`src/rtl/valid_flush_ctrl_pkg.sv`:
```
// Shared state encodings and constants for the cache valid-bit controller.
// Imported by the controller top and its interface users.
package valid_flush_ctrl_pkg;

  typedef enum logic [1:0] {
    S_IDLE  = 2'd0,
    S_FLUSH = 2'd1,
    S_DRAIN = 2'd2
  } state_t;

  localparam int DRAIN_LEN = 2;

endpackage

```
`src/rtl/valid_flush_ctrl_if.sv`:
```
// Client-side bundle of the valid-bit controller: A/B writers, reader, flush.
// master = cache clients, slave = controller.
interface valid_flush_ctrl_if #(
  parameter int WIDTH  = 8,
  parameter int DEEPTH = 8
);

  logic              a_req;
  logic [DEEPTH-1:0] a_addr;
  logic [WIDTH-1:0]  a_data;
  logic              a_ready;
  logic              b_req;
  logic [DEEPTH-1:0] b_addr;
  logic [WIDTH-1:0]  b_data;
  logic              b_ready;
  logic              rd_req;
  logic [DEEPTH-1:0] rd_addr;
  logic              rd_ready;
  logic              rd_valid;
  logic [WIDTH-1:0]  rd_data;
  logic              flush_req;
  logic              flush_busy;
  logic              flush_done;

  modport master (
    output a_req, a_addr, a_data,
    output b_req, b_addr, b_data,
    output rd_req, rd_addr, flush_req,
    input  a_ready, b_ready, rd_ready,
    input  rd_valid, rd_data,
    input  flush_busy, flush_done
  );

  modport slave (
    input  a_req, a_addr, a_data,
    input  b_req, b_addr, b_data,
    input  rd_req, rd_addr, flush_req,
    output a_ready, b_ready, rd_ready,
    output rd_valid, rd_data,
    output flush_busy, flush_done
  );

endinterface

```
`src/rtl/valid_flush_ctrl_sweep_cnt.sv`:
```
// Flush sweep counter: one count per pair of lines, with clear,
// enable and a flag raised on the final count.
module flush_sweep_cnt #(
  parameter int W = 1,
  parameter int N = 1
) (
  input  logic         clk,
  input  logic         rst_n,
  input  logic         i_clr,
  input  logic         i_en,
  output logic [W-1:0] o_cnt,
  output logic         o_last
);

  logic [W-1:0] r_cnt;

  always_ff @(posedge clk or negedge rst_n) begin
    if (!rst_n) begin
      r_cnt <= '0;
    end else if (i_clr) begin
      r_cnt <= '0;
    end else if (i_en) begin
      r_cnt <= r_cnt + 1'b1;
    end
  end

  assign o_cnt  = r_cnt;
  assign o_last = (r_cnt == W'(N - 1));

endmodule

```
`src/rtl/valid_flush_ctrl.sv`:
```
// Valid-bit RAM controller: A/B write arbitration, read return, flush sweep.
// VCTRL_RESET_FLUSH_EN: when defined, a flush runs straight out of reset.
module valid_flush_ctrl
  import valid_flush_ctrl_pkg::*;
#(
  parameter int WIDTH  = 8,
  parameter int DEEPTH = 8
) (
  input  logic              clk,
  input  logic              rst_n,
  valid_flush_ctrl_if.slave bus,
  output logic              ram_W_en_A,
  output logic [DEEPTH-1:0] ram_W_addr_A,
  output logic [WIDTH-1:0]  ram_W_data_A,
  output logic              ram_W_en_B,
  output logic [DEEPTH-1:0] ram_W_addr_B,
  output logic [WIDTH-1:0]  ram_W_data_B,
  output logic              ram_R_en_A,
  output logic [DEEPTH-1:0] ram_R_addr_A,
  input  logic [WIDTH-1:0]  ram_R_data_A
);

  localparam int CW     = (DEEPTH > 1) ? DEEPTH - 1 : 1;
  localparam int NSWEEP = 2 ** (DEEPTH - 1);

`ifdef VCTRL_RESET_FLUSH_EN
  localparam state_t RST_STATE = S_FLUSH;
  localparam logic   RST_BUSY  = 1'b1;
`else
  localparam state_t RST_STATE = S_IDLE;
  localparam logic   RST_BUSY  = 1'b0;
`endif

  state_t r_state;
  state_t w_nxt;
  logic   r_busy;
  logic   r_done;
  logic   w_done_nxt;
  logic   r_drain;

  logic          w_in_flush;
  logic          w_fl;
  logic [CW-1:0] w_cnt;
  logic          w_last;

  logic w_open;
  logic w_conf;
  logic w_a_acc;
  logic w_b_acc;
  logic w_rd_acc;

  flush_sweep_cnt #(
    .W (CW),
    .N (NSWEEP)
  ) u_cnt (
    .clk    (clk),
    .rst_n  (rst_n),
    .i_clr  (!w_in_flush),
    .i_en   (w_in_flush),
    .o_cnt  (w_cnt),
    .o_last (w_last)
  );

  always_ff @(posedge clk or negedge rst_n) begin
    if (!rst_n) begin
      r_state <= RST_STATE;
      r_busy  <= RST_BUSY;
      r_done  <= 1'b0;
      r_drain <= 1'b0;
    end else begin
      r_state <= w_nxt;
      r_busy  <= (w_nxt != S_IDLE);
      r_done  <= w_done_nxt;
      r_drain <= (r_state == S_DRAIN) ? r_drain + 1'b1 : 1'b0;
    end
  end

  always_comb begin
    w_nxt      = r_state;
    w_done_nxt = 1'b0;
    unique case (r_state)
      S_IDLE: begin
        if (bus.flush_req) begin
          w_nxt = S_FLUSH;
        end
      end
      S_FLUSH: begin
        if (w_last) begin
          w_nxt = S_DRAIN;
        end
      end
      S_DRAIN: begin
        if (r_drain == 1'(DRAIN_LEN - 1)) begin
          w_nxt      = S_IDLE;
          w_done_nxt = 1'b1;
        end
      end
      default: w_nxt = S_IDLE;
    endcase
  end

  // rst_n gating keeps readies and RAM enables quiet while reset is held
  assign w_in_flush = (r_state == S_FLUSH);
  assign w_fl       = w_in_flush & rst_n;
  assign w_open     = rst_n & (r_state == S_IDLE) & !bus.flush_req;
  assign w_conf     = bus.a_req & bus.b_req
                    & (bus.a_addr == bus.b_addr);
  assign w_a_acc    = w_open & bus.a_req;
  assign w_b_acc    = w_open & bus.b_req & !w_conf;
  assign w_rd_acc   = w_open & bus.rd_req;

  assign bus.a_ready    = w_a_acc;
  assign bus.b_ready    = w_b_acc;
  assign bus.rd_ready   = w_rd_acc;
  assign bus.flush_busy = r_busy;
  assign bus.flush_done = r_done;

  assign ram_W_en_A   = w_fl | w_a_acc;
  assign ram_W_addr_A = w_fl ? DEEPTH'({w_cnt, 1'b0}) : bus.a_addr;
  assign ram_W_data_A = w_fl ? '0 : bus.a_data;
  assign ram_W_en_B   = w_fl | w_b_acc;
  assign ram_W_addr_B = w_fl ? DEEPTH'({w_cnt, 1'b1}) : bus.b_addr;
  assign ram_W_data_B = w_fl ? '0 : bus.b_data;
  assign ram_R_en_A   = w_rd_acc;
  assign ram_R_addr_A = bus.rd_addr;

  // The RAM takes two cycles to commit a write, so writes from this
  // cycle and the previous two are forwarded over the RAM read data.
  logic [1:0]        w_cur_en;
  logic [DEEPTH-1:0] w_cur_addr [2];
  logic [WIDTH-1:0]  w_cur_data [2];
  logic [1:0]        r_h1_en;
  logic [DEEPTH-1:0] r_h1_addr  [2];
  logic [WIDTH-1:0]  r_h1_data  [2];
  logic [1:0]        r_h2_en;
  logic [DEEPTH-1:0] r_h2_addr  [2];
  logic [WIDTH-1:0]  r_h2_data  [2];

  assign w_cur_en      = {ram_W_en_B, ram_W_en_A};
  assign w_cur_addr[0] = ram_W_addr_A;
  assign w_cur_addr[1] = ram_W_addr_B;
  assign w_cur_data[0] = ram_W_data_A;
  assign w_cur_data[1] = ram_W_data_B;

  always_ff @(posedge clk or negedge rst_n) begin
    if (!rst_n) begin
      r_h1_en <= '0;
      r_h2_en <= '0;
      for (int p = 0; p < 2; p++) begin
        r_h1_addr[p] <= '0;
        r_h1_data[p] <= '0;
        r_h2_addr[p] <= '0;
        r_h2_data[p] <= '0;
      end
    end else begin
      r_h1_en <= w_cur_en;
      r_h2_en <= r_h1_en;
      for (int p = 0; p < 2; p++) begin
        r_h1_addr[p] <= w_cur_addr[p];
        r_h1_data[p] <= w_cur_data[p];
        r_h2_addr[p] <= r_h1_addr[p];
        r_h2_data[p] <= r_h1_data[p];
      end
    end
  end

  logic             w_hit;
  logic [WIDTH-1:0] w_fdata;

  always_comb begin
    w_hit   = 1'b0;
    w_fdata = '0;
    for (int p = 0; p < 2; p++) begin
      if (r_h2_en[p] && (r_h2_addr[p] == bus.rd_addr)) begin
        w_hit   = 1'b1;
        w_fdata = r_h2_data[p];
      end
    end
    for (int p = 0; p < 2; p++) begin
      if (r_h1_en[p] && (r_h1_addr[p] == bus.rd_addr)) begin
        w_hit   = 1'b1;
        w_fdata = r_h1_data[p];
      end
    end
    for (int p = 0; p < 2; p++) begin
      if (w_cur_en[p] && (w_cur_addr[p] == bus.rd_addr)) begin
        w_hit   = 1'b1;
        w_fdata = w_cur_data[p];
      end
    end
  end

  logic             r_rd_valid;
  logic             r_fwd_hit;
  logic [WIDTH-1:0] r_fwd_data;

  always_ff @(posedge clk or negedge rst_n) begin
    if (!rst_n) begin
      r_rd_valid <= 1'b0;
      r_fwd_hit  <= 1'b0;
      r_fwd_data <= '0;
    end else begin
      r_rd_valid <= w_rd_acc;
      r_fwd_hit  <= w_rd_acc & w_hit;
      r_fwd_data <= w_fdata;
    end
  end

  assign bus.rd_valid = r_rd_valid;
  assign bus.rd_data  = !r_rd_valid ? '0
                      : r_fwd_hit  ? r_fwd_data
                      : ram_R_data_A;

endmodule

```
`src/flat_wrapper.sv`:
```
// flat-port wrapper written by rule: the top's interface ports become plain ports
module valid_flush_ctrl_flat import valid_flush_ctrl_pkg::*;
#(
  parameter int WIDTH  = 8,
  parameter int DEEPTH = 8
)
  (clk, rst_n, ram_W_en_A, ram_W_addr_A, ram_W_data_A, ram_W_en_B, ram_W_addr_B, ram_W_data_B, ram_R_en_A, ram_R_addr_A, ram_R_data_A, bus_a_req, bus_a_addr, bus_a_data, bus_b_req, bus_b_addr, bus_b_data, bus_rd_req, bus_rd_addr, bus_flush_req, bus_a_ready, bus_b_ready, bus_rd_ready, bus_rd_valid, bus_rd_data, bus_flush_busy, bus_flush_done);
  valid_flush_ctrl_if #(.WIDTH(WIDTH), .DEEPTH(DEEPTH)) bus_i ();
  input  logic clk;
  input  logic rst_n;
  output logic ram_W_en_A;
  output logic [DEEPTH-1:0] ram_W_addr_A;
  output logic [WIDTH-1:0] ram_W_data_A;
  output logic ram_W_en_B;
  output logic [DEEPTH-1:0] ram_W_addr_B;
  output logic [WIDTH-1:0] ram_W_data_B;
  output logic ram_R_en_A;
  output logic [DEEPTH-1:0] ram_R_addr_A;
  input  logic [WIDTH-1:0] ram_R_data_A;
  input wire logic [$bits(bus_i.a_req)-1:0] bus_a_req;
  input wire logic [$bits(bus_i.a_addr)-1:0] bus_a_addr;
  input wire logic [$bits(bus_i.a_data)-1:0] bus_a_data;
  input wire logic [$bits(bus_i.b_req)-1:0] bus_b_req;
  input wire logic [$bits(bus_i.b_addr)-1:0] bus_b_addr;
  input wire logic [$bits(bus_i.b_data)-1:0] bus_b_data;
  input wire logic [$bits(bus_i.rd_req)-1:0] bus_rd_req;
  input wire logic [$bits(bus_i.rd_addr)-1:0] bus_rd_addr;
  input wire logic [$bits(bus_i.flush_req)-1:0] bus_flush_req;
  output wire logic [$bits(bus_i.a_ready)-1:0] bus_a_ready;
  output wire logic [$bits(bus_i.b_ready)-1:0] bus_b_ready;
  output wire logic [$bits(bus_i.rd_ready)-1:0] bus_rd_ready;
  output wire logic [$bits(bus_i.rd_valid)-1:0] bus_rd_valid;
  output wire logic [$bits(bus_i.rd_data)-1:0] bus_rd_data;
  output wire logic [$bits(bus_i.flush_busy)-1:0] bus_flush_busy;
  output wire logic [$bits(bus_i.flush_done)-1:0] bus_flush_done;
  assign bus_i.a_req = bus_a_req;
  assign bus_i.a_addr = bus_a_addr;
  assign bus_i.a_data = bus_a_data;
  assign bus_i.b_req = bus_b_req;
  assign bus_i.b_addr = bus_b_addr;
  assign bus_i.b_data = bus_b_data;
  assign bus_i.rd_req = bus_rd_req;
  assign bus_i.rd_addr = bus_rd_addr;
  assign bus_i.flush_req = bus_flush_req;
  assign bus_a_ready = bus_i.a_ready;
  assign bus_b_ready = bus_i.b_ready;
  assign bus_rd_ready = bus_i.rd_ready;
  assign bus_rd_valid = bus_i.rd_valid;
  assign bus_rd_data = bus_i.rd_data;
  assign bus_flush_busy = bus_i.flush_busy;
  assign bus_flush_done = bus_i.flush_done;
  valid_flush_ctrl #(.WIDTH(WIDTH), .DEEPTH(DEEPTH)) u_core (.clk(clk), .rst_n(rst_n), .bus(bus_i), .ram_W_en_A(ram_W_en_A), .ram_W_addr_A(ram_W_addr_A), .ram_W_data_A(ram_W_data_A), .ram_W_en_B(ram_W_en_B), .ram_W_addr_B(ram_W_addr_B), .ram_W_data_B(ram_W_data_B), .ram_R_en_A(ram_R_en_A), .ram_R_addr_A(ram_R_addr_A), .ram_R_data_A(ram_R_data_A));
endmodule
```
`config.mk`:
```
export PLATFORM = asap7
export DESIGN_NAME = valid_flush_ctrl_flat
export DESIGN_NICKNAME = d
export VERILOG_FILES = /design/src/rtl/valid_flush_ctrl_pkg.sv /design/src/rtl/valid_flush_ctrl_if.sv /design/src/rtl/valid_flush_ctrl_sweep_cnt.sv /design/src/rtl/valid_flush_ctrl.sv /design/src/flat_wrapper.sv
export SDC_FILE = /design/constraint.sdc
export NUM_CORES = 1
export LEC_CHECK = 0
export BUFFER_PORTS_ARGS = -buffer_cell BUFx2_ASAP7_75t_R
export CORE_ASPECT_RATIO = 1.75
export CORE_MARGIN = 2.5
export CORE_UTILIZATION = 62
export CORNER = TC
export CTS_BUF_LIST = BUFx8_ASAP7_75t_R
export DETAILED_ROUTE_END_ITERATION = 6
export PLACE_DENSITY = 0.89
export SKIP_CTS_REPAIR_TIMING = 1
export SYNTH_ARGS = -nofsm -noshare
export SYNTH_HDL_FRONTEND = slang
export SYNTH_SLANG_ARGS = --single-unit
```
`constraint.sdc`:
```
# times in ps, capacitances in fF
create_clock -name clk -period 780 [get_ports clk]
set_input_delay 195 -clock clk [delete_from_list [all_inputs] [get_ports clk]]
set_output_delay 195 -clock clk [all_outputs]
set_load 2 [all_outputs]
```
* Yosys cells after proc, flatten, opt, wreduce, memory -nomap -nowiden
Index checks and enable logic that the tools add are counted.
** Word-level totals
- Bits in registers :: 90
- Bits in latches :: 0
- Memory bits (writable) :: 0
- ROM bits :: 0
- Input bits :: 54
- Memories kept :: 0
** Cells by class
- Add/subtract/negate cells :: 2
- $mul :: 0
- Divide/modulo/power cells :: 0
- Magnitude comparators :: 0
- Equality and inequality tests :: 10
- Shift operators :: 0
- Muxes and demuxes :: 26
- Bitwise gates (word level) :: 12
- Reduce and logical (&&, ||, !) cells :: 10
** Operators by type and width (number)
- $mux 8 :: 12
- $eq 8x8->1 :: 7
- $and 1x1->1 :: 10
- $mux 1 :: 9
- $add 7x1->7 const B :: 1
- $eq 7x7->1 const B :: 1
- $mux 7 :: 1
- $logic_and 1x1->1 :: 6
- $mux 2 :: 3
- $pmux 2 s3 :: 1
- $eq 2x1->1 const B :: 1
- $eq 2x2->1 const B :: 1
- $logic_not 1->1 :: 2
- $logic_not 2->1 :: 1
- $or 1x1->1 :: 2
- $reduce_bool 2->1 :: 1
- $add 1x1->1 const B :: 1

* Longest topological paths before layout
- Depth in word-level cells :: 9
- Depth in mapped cells :: 9
- Depth with buffers taken out :: 6

* By module
A second synthesis with hierarchy kept.
** Second synthesis, totals
- Cells, all modules :: 492
- Area total of the unflattened synthesis :: 73.235 um^2
** By module, submodules not included
- valid_flush_ctrl :: times used 1, cells each 448, area an instance 67.301 um^2
- flush_sweep_cnt :: times used 1, cells each 44, area an instance 5.934 um^2

* Worst setup path before layout
No wires, ideal clock.
- Path type :: input to output
- From :: input port bus_b_addr[3]
- To :: output port ram_W_en_B
- Arrival :: 371.0 ps
- Data required time :: 585.0 ps
- Setup slack :: 214.0 ps
- Cell stages on the path :: 5
- Path buffers :: 0
- Cell sequence :: XOR2x2 -> OR4x1 -> OR5x1 -> AOI21x1 -> INVx1
** On the way
- Cells in the longest elaborated chain, start to end :: 5
** RTL lines
- start: declaration :: line flat_wrapper.sv:24 : input wire logic [$bits(bus_i.b_addr)-1:0] bus_b_addr;
- $eq 8x8->1 :: line valid_flush_ctrl.sv:107 : & (bus.a_addr == bus.b_addr);
- $and 1x1->1 :: line valid_flush_ctrl.sv:107
- $logic_not 1->1 :: line valid_flush_ctrl.sv:109 : assign w_b_acc = w_open & bus.b_req & !w_conf;
- $and 1x1->1 :: line valid_flush_ctrl.sv:109
- $or 1x1->1 :: line valid_flush_ctrl.sv:121 : assign ram_W_en_B = w_fl | w_b_acc;
- end: declaration :: line flat_wrapper.sv:14 : output logic ram_W_en_B;
Every way passes these cells.

* Worst setup path after layout
- From :: input port rst_n
- To :: output port ram_W_addr_B[4]
** On the way
- Cells in the longest elaborated chain, start to end :: 2
** RTL lines
- start: declaration :: line flat_wrapper.sv:10 : input logic rst_n;
- $and 1x1->1 :: line valid_flush_ctrl.sv:104 : assign w_fl = w_in_flush & rst_n;
- $mux 8 :: line valid_flush_ctrl.sv:122 : assign ram_W_addr_B = w_fl ? DEEPTH'({w_cnt, 1'b1}) : bus.b_addr;
- end: declaration :: line flat_wrapper.sv:15 : output logic [DEEPTH-1:0] ram_W_addr_B;
Every way passes these cells.

==> flow_summary.json <==
{
  "status": "complete, no violations",
  "tns_ps": 0,
  "avgSynthCellArea_um2": 0.155,
  "cp-startpoint": "rst_n",
  "endpoint_kind": "output port",
  "finalHoldWorstSlack_ps": 47.5,
  "io_buffers": 110,
  "switching_share_pct": 37.1,
  "first_global_vias": 5427,
  "finalHoldViolCount": 0,
  "io_pins": 111,
  "post_drt_wl_per_cell_um": 2.64,
  "clock_skew_ps": 3.88,
  "routed-wl-m4_um": 214,
  "yosysWarningCount": 1,
  "finalCritPeriodShare_pct": 83.1,
  "dieWidth_um": 13.3,
  "start_kind": "primary input",
  "drv_cap": 0,
  "maxSlewViolCount": 0,
  "pwr-share-comb_pct": 36.8,
  "arrival_ps": 453,
  "antennaDiodeCount": 0,
  "vias_per_cell": 7.39,
  "max_freq_ghz": 1.54,
  "cts.htree.levels": 3,
  "final-setup-viol-count": 0,
  "grt.total_usage_pct": 9.21,
  "netlist.area_leader.share_pct": 45.4,
  "core-area_um2": 118,
  "tightest_slew_ps": 211,
  "relSlewSlack_pct": 34.1,
  "drc": 0,
  "drtAntennaViolNets": 0,
  "numCtsBuffers": 9,
  "leakage_nw": 58.7,
  "cts_tree": "built",
  "worstHoldStart": "u_core.r_h1_data[6]$_DFF_PN0_",
  "clock_latency_ps": 56,
  "ys.flop_type": "DFFASRHQNx1",
  "cts_root_buf": "BUFx8",
  "area_growth_syn_to_layout_pct": 19.2,
  "pwr-share-clk_pct": 22.8,
  "synthCells": 483,
  "cp_max_fo": 100,
  "grt_overflow_total": 0,
  "rsz0062_at_grt": "no",
  "dpl.hpwl_mm": 1.66,
  "ys_ff_latch": 90,
  "synthesis.area_um2": 75.1,
  "grt_pass1_wl_mm": 2.99,
  "hp-class": "reg2reg",
  "vias": 5685,
  "p_sw_mw": 0.158,
  "reg2reg_from": "u_core.r_state[1]$_DFF_PN0_",
  "seqPwrFrac_pct": 40.4,
  "synth.distinct_cells": 40,
  "clkSinkCount": 90,
  "regToRegSetupSlack_ps": 258,
  "clk_pin_slew_worst_paths_ps": 19,
  "p_per_area_mw_per_mm2": 4760,
  "initial_core_util_pct": 63.5,
  "m3WireLength_mm": 1.14,
  "seq_area_frac_synth_pct": 45.4,
  "die_h_um": 19.6,
  "grt_start_max_net_pins": 101,
  "post-route-min-period_ps": 648,
  "final_nets": 712,
  "wl_m2_um": 469,
  "drtIter0Drc": 285,
  "p_int_mw": 0.268,
  "synth_largest_area_cell": "DFFASRHQNx1",
  "first_pass_iters": 4,
  "finalWirelength_mm": 2.03,
  "crit_required_ps": 585,
  "row_count": 53,
  "ir_drop_mv": 1.47,
  "cts_buffer_depth": 2,
  "dieArea_um2": 260,
  "synthTopCellsByArea": "DFFASRHQNx1, XOR2x2, INVx1",
  "drive_gt1_share_pct": 39.2,
  "crit_type": "in2out",
  "async_flop_share_pct": 100,
  "place.gp.congestion": 0.636
}
## cell usage after synthesis (2+ instances only)
| master | number |
|---|---|
| BUFx2 | 21 |
| OAI21x1 | 2 |
| AO222x2 | 8 |
| NAND2x1 | 20 |
| OR5x1 | 4 |
| OA31x2 | 8 |
| AND4x1 | 7 |
| AND2x2 | 37 |
| OA211x2 | 12 |
| NOR3x1 | 2 |
| AO221x1 | 12 |
| AO32x1 | 15 |
| OR2x2 | 5 |
| AOI22x1 | 7 |
| OA222x2 | 2 |
| XNOR2x2 | 6 |
| XOR2x2 | 26 |
| AOI21x1 | 11 |
| DFFASRHQNx1 | 90 |
| INVx1 | 76 |
| BUFx6f | 3 |
| OR4x1 | 6 |
| AO21x1 | 4 |
| OAI22x1 | 3 |
| OA33x2 | 8 |
| AND5x1 | 10 |
| OR3x1 | 19 |
| AO22x1 | 7 |
| AO31x2 | 9 |
| AND3x1 | 12 |
| NOR2x1 | 4 |
| OA21x2 | 8 |
| BUFx3 | 12 |
## flip-flops by register name, summed over array words and instances (netlist names), 2 cells and up
signal,cells
u_core.r_h2_data,16
u_core.r_fwd_data,8
u_core.r_state,2
u_core.r_h2_addr,16
u_core.u_cnt.o_cnt,7
u_core.r_h2_en,2
u_core.r_h1_en,2
u_core.r_h1_addr,16
u_core.r_h1_data,16
## cell usage in the layout (no fill, tap or decap), types with 10 or more instances in the layout
master	n
AOI21x1	11
BUFx2	109
DFFASRHQNx1	90
XOR2x2	26
AND2x2	37
AO221x1	12
INVx1	76
AND3x1	12
OA211x2	12
TIEHIx1	90
NAND2x1	20
OR3x1	19
AO32x1	15
AND5x1	10
## critical path, cell delays in order
cell and delay [ps]:
BUFx3 25, BUFx6f 73, NAND2x1 28, OR3x1 45, AND2x2 29, BUFx2 22
## stage by stage
stage,utilization [%],instance area (um^2),instances,setup slack [ps],total power [mW]
after floorplan,-,79.0,572,214,0.293
after CTS,75.7,89.4,769,143,0.424
after global routing,75.7,89.4,769,124,0.436
after detailed placement,73.6,87.0,753,144,0.330
final,75.7,89.4,769,132,0.426
after global placement,73.6,87.0,753,151,0.326
## power by group through the flow
stage                     clock, mW  combinational, mW  sequential [mW]
after floorplan                   0              0.124            0.169
after global placement            0              0.153            0.174
after detailed placement          0              0.155            0.175
after CTS                    0.0963              0.156            0.172
after global routing          0.101              0.162            0.173
final                        0.0970              0.157            0.172
## final cells by class
type,count,area (um^2)
Clock inverter,7,0.860
Timing Repair Buffer,113,8.35
Tap cell,106,3.09
Inverter,78,3.53
Sequential cell,90,34.1
Tie cell,90,3.94
Fill cell,577,28.8
Clock buffer,9,1.57
Multi-Input combinational cell,276,34.0
## worst paths after layout
kind | end | cells past startpoint
setup / recovery | ram_W_addr_B[4] | 6
hold / removal | u_core.r_h2_data[6]$_DFF_PN0_ | 1
setup reg to reg | u_core.r_fwd_hit$_DFF_PN0_ | 6
hold reg to reg | u_core.r_h2_data[6]$_DFF_PN0_ | 1
max in group asynchronous | u_core.u_cnt.o_cnt[3]$_DFF_PN0_ | 2
min in group asynchronous | u_core.r_drain$_DFF_PN0_ | 1
## metal layers
metal / share of wire, % / vias up / track usage, %
M7: 0 / - / 0
M6: 0.049 / 0 / 0
M5: 10 / 2 / 5.73
M4: 11 / 144 / 3.39
M3: 56 / 559 / 21.8
M2: 23 / 3010 / 13.6
M1: - / 1970 / -
## kinds of logic (layout without fill, tap and decap cells)
logic type / Yosys count / count (layout) / share of synthesized area [%]
AOI/OAI and AO/OA: 117 / 117 / 22.5
xor gates and xnor gates: 32 / 32 / 6.84
buffers and inverters: 116 / 207 / 9.23
DFF: 90 / 90 / 45.4
other: 1 / 90 / 0.0583
and+or+nand+nor: 127 / 127 / 15.9
Power figures use the tool's default switching activity.
